--- config.mk ---
export PLATFORM = ihp-sg13g2
export DESIGN_NAME = mux_nx1_rr
export DESIGN_NICKNAME = d
export VERILOG_FILES = /design/src/rtl/mux_pkg.sv /design/src/rtl/rr_arbiter.sv /design/src/rtl/mux_nx1_rr.sv
export SDC_FILE = /design/constraint.sdc
export NUM_CORES = 1
export LEC_CHECK = 0
export BUFFER_PORTS_ARGS = -buffer_cell sg13g2_buf_1
export CAP_MARGIN = 20
export CORE_ASPECT_RATIO = 0.9
export CORE_MARGIN = 24
export CORE_UTILIZATION = 30
export CTS_CLUSTER_SIZE = 8
export DETAILED_ROUTE_END_ITERATION = 10
export HOLD_SLACK_MARGIN = 0.03
export PLACE_DENSITY = 0.54
export SKIP_CTS_REPAIR_TIMING = 1
export SYNTH_ARGS = -nofsm -noshare
export SYNTH_HDL_FRONTEND = slang
export SYNTH_SLANG_ARGS = --single-unit
--- constraint.sdc ---
create_clock -name clk -period 3.4 [get_ports clk]
set_input_delay 0.34 -clock clk [delete_from_list [all_inputs] [get_ports clk]]
set_output_delay 0.34 -clock clk [all_outputs]
set_load 0.02 [all_outputs]
--- src/rtl/mux_pkg.sv ---
// Shared types and defaults for the N:1 registered multiplexer.
package mux_pkg;

    typedef enum logic {
        MODE_FIXED = 1'b0,
        MODE_RR    = 1'b1
    } mux_mode_e;

    localparam int unsigned DefaultN = 16;
    localparam int unsigned DefaultW = 32;

    // Index width that stays at least one bit wide.
    function automatic int unsigned idx_width(input int unsigned n);
        return (n > 1) ? $clog2(n) : 1;
    endfunction

endpackage

--- src/rtl/rr_arbiter.sv ---
// Combinational rotate-priority search: the first requester after last_grant wins, with wrap.
module rr_arbiter
    import mux_pkg::*;
#(
    parameter  int unsigned N  = DefaultN,
    localparam int unsigned SW = idx_width(N)
) (
    input  logic [N-1:0]  req,
    input  logic [SW-1:0] last_grant,
    output logic          gnt_valid,
    output logic [SW-1:0] gnt_idx
);

    int unsigned first;

    // Candidate at distance k from the search start, folded back into 0..N-1.
    function automatic int unsigned slot(input int unsigned base, input int unsigned k);
        int unsigned s;
        s = base + k;
        if (s >= N) begin
            s = s - N;
        end
        return s;
    endfunction

    always_comb begin
        first = (32'(last_grant) >= N - 1) ? 32'd0 : 32'(last_grant) + 32'd1;
    end

    always_comb begin
        gnt_valid = 1'b0;
        gnt_idx   = '0;
        for (int unsigned k = 0; k < N; k++) begin
            if (!gnt_valid && req[slot(first, k)]) begin
                gnt_valid = 1'b1;
                gnt_idx   = SW'(slot(first, k));
            end
        end
    end

endmodule

--- src/rtl/mux_nx1_rr.sv ---
// N:1 registered multiplexer with per-channel handshakes, fixed-select or round-robin
// arbitration, and a single-entry output register that sustains one item per cycle.
module mux_nx1_rr
    import mux_pkg::*;
#(
    parameter  int unsigned N  = DefaultN,
    parameter  int unsigned W  = DefaultW,
    localparam int unsigned SW = idx_width(N)
) (
    input  logic          clk,
    input  logic          rst,
    input  logic [W-1:0]  din [N],
    input  logic [N-1:0]  din_valid,
    output logic [N-1:0]  din_ready,
    input  logic          mode,
    input  logic [SW-1:0] sel,
    input  logic [N-1:0]  en_mask,
    output logic [W-1:0]  dout,
    output logic [SW-1:0] dout_ch,
    output logic          dout_valid,
    input  logic          dout_ready
);

    mux_mode_e     mode_e;
    logic          load;

    logic          fix_valid;
    logic          rr_valid;
    logic [SW-1:0] rr_idx;
    logic          grant_valid;
    logic [SW-1:0] grant_idx;

    logic [W-1:0]  dout_d, dout_q;
    logic [SW-1:0] dout_ch_d, dout_ch_q;
    logic          dout_valid_d, dout_valid_q;
    logic [SW-1:0] last_grant_d, last_grant_q;

    assign mode_e = mux_mode_e'(mode);
    assign load   = !dout_valid_q || dout_ready;

    // Guard the select before indexing so an out-of-range sel never reads past din_valid.
    always_comb begin
        fix_valid = 1'b0;
        if (32'(sel) < N) begin
            fix_valid = din_valid[sel];
        end
    end

    rr_arbiter #(
        .N (N)
    ) u_rr_arbiter (
        .req        (din_valid & en_mask),
        .last_grant (last_grant_q),
        .gnt_valid  (rr_valid),
        .gnt_idx    (rr_idx)
    );

    always_comb begin
        grant_valid = 1'b0;
        grant_idx   = '0;
        unique case (mode_e)
            MODE_FIXED: begin
                grant_valid = fix_valid;
                grant_idx   = sel;
            end
            MODE_RR: begin
                grant_valid = rr_valid;
                grant_idx   = rr_idx;
            end
            default: begin
                grant_valid = 1'b0;
                grant_idx   = '0;
            end
        endcase
    end

    // Held low during reset so producers see no accept while the output is being cleared.
    always_comb begin
        din_ready = '0;
        if (!rst && load && grant_valid) begin
            din_ready[grant_idx] = 1'b1;
        end
    end

    always_comb begin
        dout_d       = dout_q;
        dout_ch_d    = dout_ch_q;
        dout_valid_d = dout_valid_q;
        last_grant_d = last_grant_q;
        if (load) begin
            if (grant_valid) begin
                dout_d       = din[grant_idx];
                dout_ch_d    = grant_idx;
                dout_valid_d = 1'b1;
                if (mode_e == MODE_RR) begin
                    last_grant_d = grant_idx;
                end
            end else begin
                dout_valid_d = 1'b0;
            end
        end
    end

    always_ff @(posedge clk or posedge rst) begin
        if (rst) begin
            dout_q       <= '0;
            dout_ch_q    <= '0;
            dout_valid_q <= 1'b0;
            last_grant_q <= SW'(N - 1);
        end else begin
            dout_q       <= dout_d;
            dout_ch_q    <= dout_ch_d;
            dout_valid_q <= dout_valid_d;
            last_grant_q <= last_grant_d;
        end
    end

    assign dout       = dout_q;
    assign dout_ch    = dout_ch_q;
    assign dout_valid = dout_valid_q;

endmodule

==> results.sh, run 1 <==
export IMPL_swShare_pct=45.5
export IMPL_synth_avg_cell_area_um2=13.0
export IMPL_critPathKind="reg -> out"
export IMPL_fin_crit_ns=3.30
export IMPL_tns_ns=0
export IMPL_synth_distinct_cells=36
export IMPL_overflow=0
export IMPL_min_path_cells=2
export IMPL_synth_top_cell_area_share_pct=18.8
export IMPL_detailed_place_area_um2=21900
export IMPL_p_leak_nw=1980
export IMPL_dieArea_um2=78600
export IMPL_dp_hpwl_mm=75.0
export IMPL_synth_area_um2=16200
export IMPL_htree_levels=3
export IMPL_cts_root_buffer="buf_8"
export IMPL_antenna_cells=0
export IMPL_hold_violations=0
export IMPL_relSlewSlack_pct=84.1
export IMPL_routed_wl_mm=83.7
export IMPL_power_mw=10.8
export IMPL_min_period_over_period_pct=97.0
export IMPL_power_switching_mw=4.89
export IMPL_ys_seq_elements=41
export IMPL_yosys_most_used_dff="dfrbpq_1"
export IMPL_power_frac_seq_pct=10.5
export IMPL_yosys_top_cells_area="mux4_1, dfrbpq_1, a21oi_1, o21ai_1, a22oi_1"
export IMPL_vias=13200
export IMPL_gp_congestion=0.723
export IMPL_num_rows=57
export IMPL_cts_buffers=9
export IMPL_clk_pin_slew_ns=0.03
export IMPL_chipHeight_um=268
export IMPL_syn_num_nets=1800
export IMPL_wl_metal3_mm=43.5
export IMPL_yosysTopAreaCell="mux4_1"
export IMPL_hold_path_class="reg -> reg"
export IMPL_maxCapViolCount=0
export IMPL_ant_nets=0
export IMPL_combPwrFrac_pct=86.2
export IMPL_grt_max_degree=9
export IMPL_intPower_mw=5.85
export IMPL_firstDrtPassIters=5
export IMPL_grtUsageTotal_pct=13.3
export IMPL_port_buffers=604
export IMPL_path_max_fanout=8
export IMPL_fin_worst_skew_ns=0.00937
export IMPL_peakVddDrop_uv=13900
export IMPL_cp_start_kind="flip-flop"
export IMPL_yosys_warnings=1
export IMPL_chipWidth_um=293
export IMPL_tritoncts="done"
export IMPL_cts_sinks=41
export IMPL_outcome="finished, final reports clean"
export IMPL_clock_power_share_pct=3.3
export IMPL_drive_above_1_share_pct=7.73
export IMPL_setup_violations_final=0
export IMPL_yosys_top_cells_count="nor2_1, a21oi_1, o21ai_1"
export IMPL_final_nets=2590
export IMPL_slew_viol_final=0
export IMPL_endpoint_kind="output port"
export IMPL_metal2_length_mm=36.2
export IMPL_cellPowerDensity_nw_per_um2=479
export IMPL_fp_coreArea_um2=52700
export IMPL_final_cell_area_um2=22500
export IMPL_start_util_pct=30.7
export IMPL_grt_pass1_wl_mm=115
export IMPL_clk_latency_ns=0.19
export IMPL_area_delta_synth_final_pct=38.7
export IMPL_wl_metal4_mm=3.67
export IMPL_yosysMostFrequentCell="nor2_1"
export IMPL_drv_fanout=0
export IMPL_crit_required_ns=3.06
export IMPL_r2r_cells=18
export IMPL_grt_pass1_vias=13600
export IMPL_vias_per_cell=6.47
export IMPL_grt_antenna_before_repair=0
export IMPL_clk_path_buf_depth=2
export IMPL_wl_per_cell_um=40.9
export IMPL_drcViolationCount=0
export IMPL_io_pins=605
export IMPL_ys_seq_area_share_pct=12.4
export IMPL_worstPathArrival_ns=2.96
export IMPL_utilization_pct=42.6
export IMPL_syn_inst=1248
export IMPL_fmax_mhz=303
export IMPL_initialDrtViolationCount=1108
export IMPL_tightest_slew_ns=0.398
export IMPL_num_tap_cells=0
power groups by stage:
stage               Sequential, mW  Combinational (mW)  Clock [mW]
finish                        1.13                9.26       0.359
global route                  1.14                9.86       0.383
CTS                           1.12                8.94       0.362
detailed placement            1.13                8.90           0
global placement              1.12                8.85           0
floorplan                     1.19                6.19           0
worst paths after layout:
check,start,slack [ns],to
setup / recovery,last_grant_q[0],0.10,din_ready[15]
hold / removal,dout[31],0.31,dout[31]
setup reg to reg,last_grant_q[0],0.15,dout[1]
hold reg to reg,dout[31],0.31,dout[31]
max in group asynchronous,rst,2.22,dout[0]
min in group asynchronous,rst,0.55,dout_ch[3]
flip-flops by register name, indices dropped and copies added, names as in the netlist:
signal        flops
last_grant_q      4
dout_valid        1
dout_ch           4
dout             32
cell type report:
class	count	area (um2)
flip-flops and latches	41	2020
clock buffers	9	212
fillers	3498	30300
repair buffers	918	7720
clock inverters	7	38.1
multi-input cells	991	12000
inverters	77	432
metrics by stage:
step / hold WS, ns / worst slack [ns] / std cells
after CTS: 0.303 / -0.136 / 2021
after global routing: 0.316 / -0.0877 / 2043
after global placement: 0.284 / 0.0141 / 2002
after floorplan: 0.334 / 0.332 / 1248
after detailed placement: 0.293 / -0.185 / 2005
final: 0.307 / 0.100 / 2043
layer usage:
layer	global-route usage (%)	share of wire, %	vias to the layer above
Metal1	-	-	6320
Metal2	28.3	43	6371
Metal3	24.7	52	517
Metal4	0.244	4.4	16
Metal5	0.150	0.41	-
cell usage in the layout (no fill, tap or decap), drive strengths merged, types with 70 or more instances in the layout:
master / synthesis / routed
buf: 139 / 927
a21oi: 113 / 113
mux4: 80 / 80
inv: 77 / 84
nor4: 70 / 70
nand2: 71 / 71
nor2b: 82 / 82
a22oi: 82 / 82
nor2: 118 / 118
o21ai: 103 / 103
critical path, cell delays in order, from the launching register on:
cell      delay (ns)
dfrbpq_2        0.23
inv_4           0.10
buf_1           0.17
mux4_1          0.33
nand2_1         0.07
and3_1          0.18
nand4_1         0.22
nor4_2          0.26
buf_1           0.14
a22oi_1         0.07
and2_1          0.10
a221oi_1        0.21
buf_8           0.15
and3_1          0.20
nand2_2         0.10
nor2_1          0.08
buf_1           0.16
cell families (layout without fill, tap and decap cells):
kind of cell | after synthesis | count (layout) | share of synthesized area [%]
AO/OA/AOI/OAI | 344 | 344 | 21.5
buffers and inverters | 216 | 1011 | 13.7
AND/OR/NAND/NOR | 537 | 537 | 30.2
flip-flops | 41 | 41 | 12.4
XOR/XNOR | 4 | 4 | 0.359
multiplexers | 106 | 106 | 21.8
Note: power is estimated with default switching activity, not from simulation.
==> run 2: changes to the inputs <==
--- a/config.mk
+++ b/config.mk
@@ -13,8 +13,9 @@
 export CTS_CLUSTER_SIZE = 8
 export DETAILED_ROUTE_END_ITERATION = 10
 export HOLD_SLACK_MARGIN = 0.03
-export PLACE_DENSITY = 0.54
+export PLACE_DENSITY = 0.55
 export SKIP_CTS_REPAIR_TIMING = 1
 export SYNTH_ARGS = -nofsm -noshare
 export SYNTH_HDL_FRONTEND = slang
+export SYNTH_HIERARCHICAL = 1
 export SYNTH_SLANG_ARGS = --single-unit
==> run 2 against run 1 <==
  * First-iteration DRC count fell by 17%
  * Largest cell class unchanged
  * Highest routed layer unchanged
  * Area after synthesis fell by 8.9%
  * Via count fell by 20%
==> results.sh, run 2 <==
export IMPL_vias=10600
export IMPL_mostFrequentLayoutCell="buf_1"
export IMPL_wl_metal3_mm=33.5
export IMPL_endpoint_kind="flip-flop"
export IMPL_grt_antenna_before_repair=0
export IMPL_detailed_place_area_um2=19700
export IMPL_min_period_over_period_pct=95.8
export IMPL_fin_worst_skew_ns=0.00557
export IMPL_clk_latency_ns=0.18
export IMPL_fin_crit_ns=3.26
export IMPL_synth_avg_cell_area_um2=18.5
export IMPL_gp_congestion=0.779
export IMPL_area_delta_synth_final_pct=38.2
export IMPL_syn_inst=798
export IMPL_crit_required_ns=3.46
export IMPL_ant_nets=0
export IMPL_hold_path_class="reg -> reg"
export IMPL_setup_violations_final=0
export IMPL_routed_wl_mm=76.1
export IMPL_yosys_top_cells_area="mux4_1, dfrbpq_1, mux2_1, a22oi_1, nand2_1"
export IMPL_tightest_slew_ns=0.308
export IMPL_ys_seq_elements=41
export IMPL_grt_pass1_wl_mm=99.2
export IMPL_grt_setup_unrepaired="yes"
export IMPL_overflow=0
export IMPL_syn_num_nets=1350
export IMPL_yosys_top_cells_count="mux4_1, a22oi_1, nand2_1"
export IMPL_yosys_warnings=4
export IMPL_port_buffers=604
export IMPL_final_cell_area_um2=20400
export IMPL_yosysMostFrequentCell="mux4_1"
export IMPL_cts_sinks=41
export IMPL_largest_reg_flops=32
export IMPL_grt_max_degree=9
export IMPL_relSlewSlack_pct=87.7
export IMPL_num_rows=54
export IMPL_synth_top_cell_area_share_pct=40.9
export IMPL_yosysTopAreaCell="mux4_1"
export IMPL_vias_per_cell=6.95
export IMPL_instances_no_fill=1520
export IMPL_initialDrtViolationCount=916
export IMPL_yosys_most_used_dff="dfrbpq_1"
export IMPL_metal2_length_mm=37.7
export IMPL_clk_pin_slew_ns=0.03
export IMPL_clk_path_buf_depth=2
export IMPL_num_tap_cells=0
export IMPL_firstDrtPassIters=5
export IMPL_dieArea_um2=72700
export IMPL_drive_above_1_share_pct=9.93
export IMPL_final_nets=2067
export IMPL_start_util_pct=31.0
export IMPL_dp_hpwl_mm=69.2
export IMPL_grtUsageTotal_pct=12.8
export IMPL_chipHeight_um=258
export IMPL_grt_pass1_vias=10800
export IMPL_critPathKind="reg -> reg"
export IMPL_ys_seq_area_share_pct=13.6
export IMPL_wl_per_cell_um=50.0
export IMPL_fmax_mhz=307
export IMPL_outcome="finished, final reports clean"
export IMPL_antenna_cells=0
export IMPL_cp_start_kind="flip-flop"
export IMPL_drcViolationCount=0
export IMPL_hold_violations=0
export IMPL_path_max_fanout=8
export IMPL_drv_fanout=0
export IMPL_io_pins=605
export IMPL_dp_cells=1477
export IMPL_wl_metal4_mm=4.42
export IMPL_chipWidth_um=282
export IMPL_slew_viol_final=0
export IMPL_mostFrequentLayoutCells="buf_1, mux4_1, a22oi_1"
export IMPL_cts_root_buffer="buf_8"
export IMPL_synth_area_um2=14700
export IMPL_fp_coreArea_um2=47600
export IMPL_tritoncts="done"
export IMPL_htree_levels=3
export IMPL_cts_buffers=9
export IMPL_worstPathArrival_ns=3.32
export IMPL_synth_distinct_cells=38
export IMPL_maxCapViolCount=0
-- run 2: cell count changes after synthesis, moves of 12 or more --
cell      change
a21oi_1      -88
nor2_1       -88
mux4_1       +78
o21ai_1      -76
nor2b_1      -68
inv_1        -52
nor4_1       -52
mux2_1       +39
buf_1        -25
nand3_1      -24
nand4_1      -24
a221oi_1     -13
buf_8        -13
nand2b_1     -12
-- run 2: cell families (layout without fill, tap and decap cells) --
kind of cell              Yosys count  in the layout  synth area share (%)
and+or+nand+nor                   241            241                  14.5
muxes                             229            229                  49.7
xor gates and xnor gates            8              8                 0.788
DFF                                41             41                  13.6
AOI/OAI and AO/OA                 152            152                  11.1
buffers and inverters             127            849                  10.4
-- run 2: worst max-delay path, stage by stage, from the launching register on --
cell	delay, ns
dfrbpq_2	0.20
inv_4	0.05
buf_4	0.12
buf_8	0.09
mux2_1	0.17
mux2_1	0.17
mux4_1	0.25
nor2b_1	0.09
and2_1	0.09
a221oi_1	0.14
buf_2	0.12
nand4_1	0.12
o21ai_1	0.13
nand3_1	0.16
a21oi_2	0.11
buf_8	0.10
buf_4	0.12
buf_4	0.15
buf_2	0.16
mux4_1	0.26
a22oi_1	0.13
nand2_1	0.07
mux2_1	0.12
-- run 2: path summary, 6_finish.rpt --
path	from	endpoint	slack, ns	depth (start not counted)
setup / recovery	last_grant_q[1]	dout[10]	0.14	22
hold / removal	dout[19]	dout[19]	0.31	1
setup reg to reg	last_grant_q[1]	dout[10]	0.14	22
hold reg to reg	dout[19]	dout[19]	0.31	1
max in group asynchronous	rst	dout[17]	1.94	6
min in group asynchronous	rst	dout[19]	0.62	3
-- run 2: routing by layer --
layer,part of all wire [%],GRT usage [%],vias to the layer above
Metal5,0.47,0.224,-
Metal4,5.8,1.00,14
Metal3,44,20.7,488
Metal2,50,30.3,5228
Metal1,-,-,4840
-- run 2: through the flow --
stage	hold WS (ns)	setup TNS [ns]	setup slack, ns	util [%]
2_1_floorplan	0.299	0	0.406	-
3_3_place_gp	0.307	0	0.0211	41.3
3_5_place_dp	0.310	-0.134	-0.0402	41.3
4_1_cts	0.320	-3.28	-0.262	41.9
5_1_grt	0.330	-0.334	-0.0558	42.8
6_report	0.315	0	0.143	42.8
-- run 2: final cells by class --
| class | count | area, um2 |
|---|---|---|
| clock inverter | 7 | 38.1 |
| clock buffer | 9 | 212 |
| timing repair buffer | 809 | 6670 |
| multi-input combinational | 630 | 11300 |
| sequential | 41 | 2010 |
| inverter | 24 | 142 |
| fill | 2987 | 27300 |
Power of run 2 is left out: the tool's default activity adds up to more than one toggle a clock period on the data nets, which glitch-free logic cannot reach.
==> run 3: changes to the inputs <==
--- a/config.mk
+++ b/config.mk
@@ -7,7 +7,6 @@
 export LEC_CHECK = 0
 export BUFFER_PORTS_ARGS = -buffer_cell sg13g2_buf_1
 export CAP_MARGIN = 20
-export CORE_ASPECT_RATIO = 0.9
 export CORE_MARGIN = 24
 export CORE_UTILIZATION = 30
 export CTS_CLUSTER_SIZE = 8
==> run 3 against run 2 <==
  * Via count decreased by 2.4%
  * Worst setup slack worse by 0.020 ns
  * Clock skew is 0.00067 ns lower
  * Fmax down 0.62%
  * Utilization is 0.10 points lower
==> results.sh, run 3 (synthesis gave the netlist of run 2 again) <==
export IMPL_outcome="finished, final reports clean"
export IMPL_port_buffers=604
export IMPL_grt_max_degree=9
export IMPL_slowest_stage="mux4_1"
export IMPL_min_period_over_period_pct=96.4
export IMPL_hold_violations=0
export IMPL_wl_per_cell_um=48.6
export IMPL_gp_congestion=0.777
export IMPL_clk_pin_slew_ns=0.03
export IMPL_htree_levels=3
export IMPL_clk_path_buf_depth=2
export IMPL_routed_wl_mm=74.1
export IMPL_multi_input_area_um2=11300
export IMPL_cts_root_buffer="buf_8"
export IMPL_wl_metal3_mm=32.4
export IMPL_num_rows=57
export IMPL_nFillCells=3013
export IMPL_chipHeight_um=270
export IMPL_drive_above_1_share_pct=9.45
export IMPL_path_delay_family="simple AND/OR/NAND/NOR gates"
export IMPL_cp_start_kind="flip-flop"
export IMPL_grt_setup_unrepaired="yes"
export IMPL_worst_path_buf_inv=6
export IMPL_cp_cell_sequence="inv_2 > buf_8 > buf_2 > mux2_1 > mux2_2 > mux4_1 > or2_1 > nor3_2 > buf_8 > nand4_1 > buf_1 > a21oi_1 > a221oi_1 > o21ai_1 > a21o_2 > nand2_2 > nor4_1 > buf_2"
export IMPL_path_max_fanout=8
export IMPL_holdWs_ns=0.314
export IMPL_slew_viol_final=0
export IMPL_final_nets=2071
export IMPL_overflow=0
export IMPL_wl_metal4_mm=3.11
export IMPL_vias_per_cell=6.77
export IMPL_cts_buffers=9
export IMPL_dieArea_um2=72700
export IMPL_final_cell_area_um2=20300
export IMPL_fin_crit_ns=3.28
export IMPL_ant_nets=0
export IMPL_max_stage_delay_ns=0.24
export IMPL_relSlewSlack_pct=88.3
export IMPL_chipWidth_um=270
export IMPL_fmax_mhz=305
export IMPL_mostFrequentLayoutCell="buf_1"
export IMPL_vias=10300
export IMPL_register_area_um2=2010
export IMPL_largest_reg_flops=32
export IMPL_num_tap_cells=0
export IMPL_fp_coreArea_um2=47700
export IMPL_area_delta_synth_final_pct=38.0
export IMPL_io_pins=605
export IMPL_fin_worst_skew_ns=0.00491
export IMPL_antenna_cells=0
export IMPL_critPathKind="reg -> out"
export IMPL_detailed_place_area_um2=19700
export IMPL_endpoint_kind="output port"
export IMPL_cts_sinks=41
export IMPL_drcViolationCount=0
export IMPL_tritoncts="done"
export IMPL_hold_path_class="reg -> reg"
export IMPL_firstDrtPassIters=4
export IMPL_metal2_length_mm=38.2
export IMPL_initialDrtViolationCount=577
export IMPL_clk_latency_ns=0.18
export IMPL_start_util_pct=30.9
export IMPL_grt_antenna_before_repair=0
export IMPL_drv_fanout=0
export IMPL_grt_pass1_vias=10900
export IMPL_tightest_slew_ns=0.294
export IMPL_maxCapViolCount=0
export IMPL_mostFrequentLayoutCells="buf_1, mux4_1, a22oi_1"
export IMPL_crit_required_ns=3.06
export IMPL_grtUsageTotal_pct=12.8
export IMPL_setup_violations_final=0
export IMPL_grt_pass1_wl_mm=98.4
export IMPL_dp_hpwl_mm=67.7
export IMPL_worstPathArrival_ns=2.94
run 3: changes by cell type in the layout (fill, tap and decap cells not counted), moves of 2 or more:
| cell | previous run | this run |
|---|---|---|
| inv_1 | 27 | 30 |
| buf_4 | 24 | 19 |
| and2_2 | 5 | 0 |
| buf_2 | 45 | 55 |
| inv_2 | 3 | 1 |
| and2_1 | 22 | 27 |
run 3: worst register-to-register path, delay by kind of cell (launching register included):
family                 cells  stage delay (ns)
buffers and inverters      7             0.87
AND/OR/NAND/NOR            5             0.74
multiplexers               4             0.70
AO/OA/AOI/OAI              5             0.59
flip-flops                 1             0.19
run 3: stage by stage:
stage / util (%) / setup TNS, ns / setup slack [ns] / std cells
floorplan: - / 0 / 0.406 / 798
global placement: 41.2 / -0.190 / -0.0288 / 1478
detailed placement: 41.2 / -0.00726 / -0.00709 / 1478
CTS: 41.7 / -2.08 / -0.159 / 1494
global route: 42.7 / -0.519 / -0.0633 / 1524
finish: 42.7 / 0 / 0.122 / 1524
run 3: final timing paths:
kind	cells after the start	slack, ns	end	startpoint
setup / recovery	18	0.12	din_ready[6]	last_grant_q[1]
hold / removal	1	0.31	dout[0]	dout[0]
setup reg to reg	21	0.20	dout[21]	last_grant_q[1]
hold reg to reg	1	0.31	dout[0]	dout[0]
max in group asynchronous	6	1.93	dout[7]	rst
min in group asynchronous	2	0.50	dout[23]	rst
run 3: cell type report:
cell class	count	share of cell area [%]
clock buffer	9	1.04
multi-input combinational	630	55.4
clock inverter	7	0.187
sequential	41	9.87
timing repair buffer	813	32.8
inverter	24	0.651
run 3: routing by layer:
metal   vias up  GRT usage (%)  part of all wire, %
Metal5        -          0.194                 0.57
Metal3      381           20.5                   44
Metal4       28          0.775                  4.2
Metal2     5055           30.8                   52
Metal1     4852              -                    -
Power of run 3 is left out for the same reason.
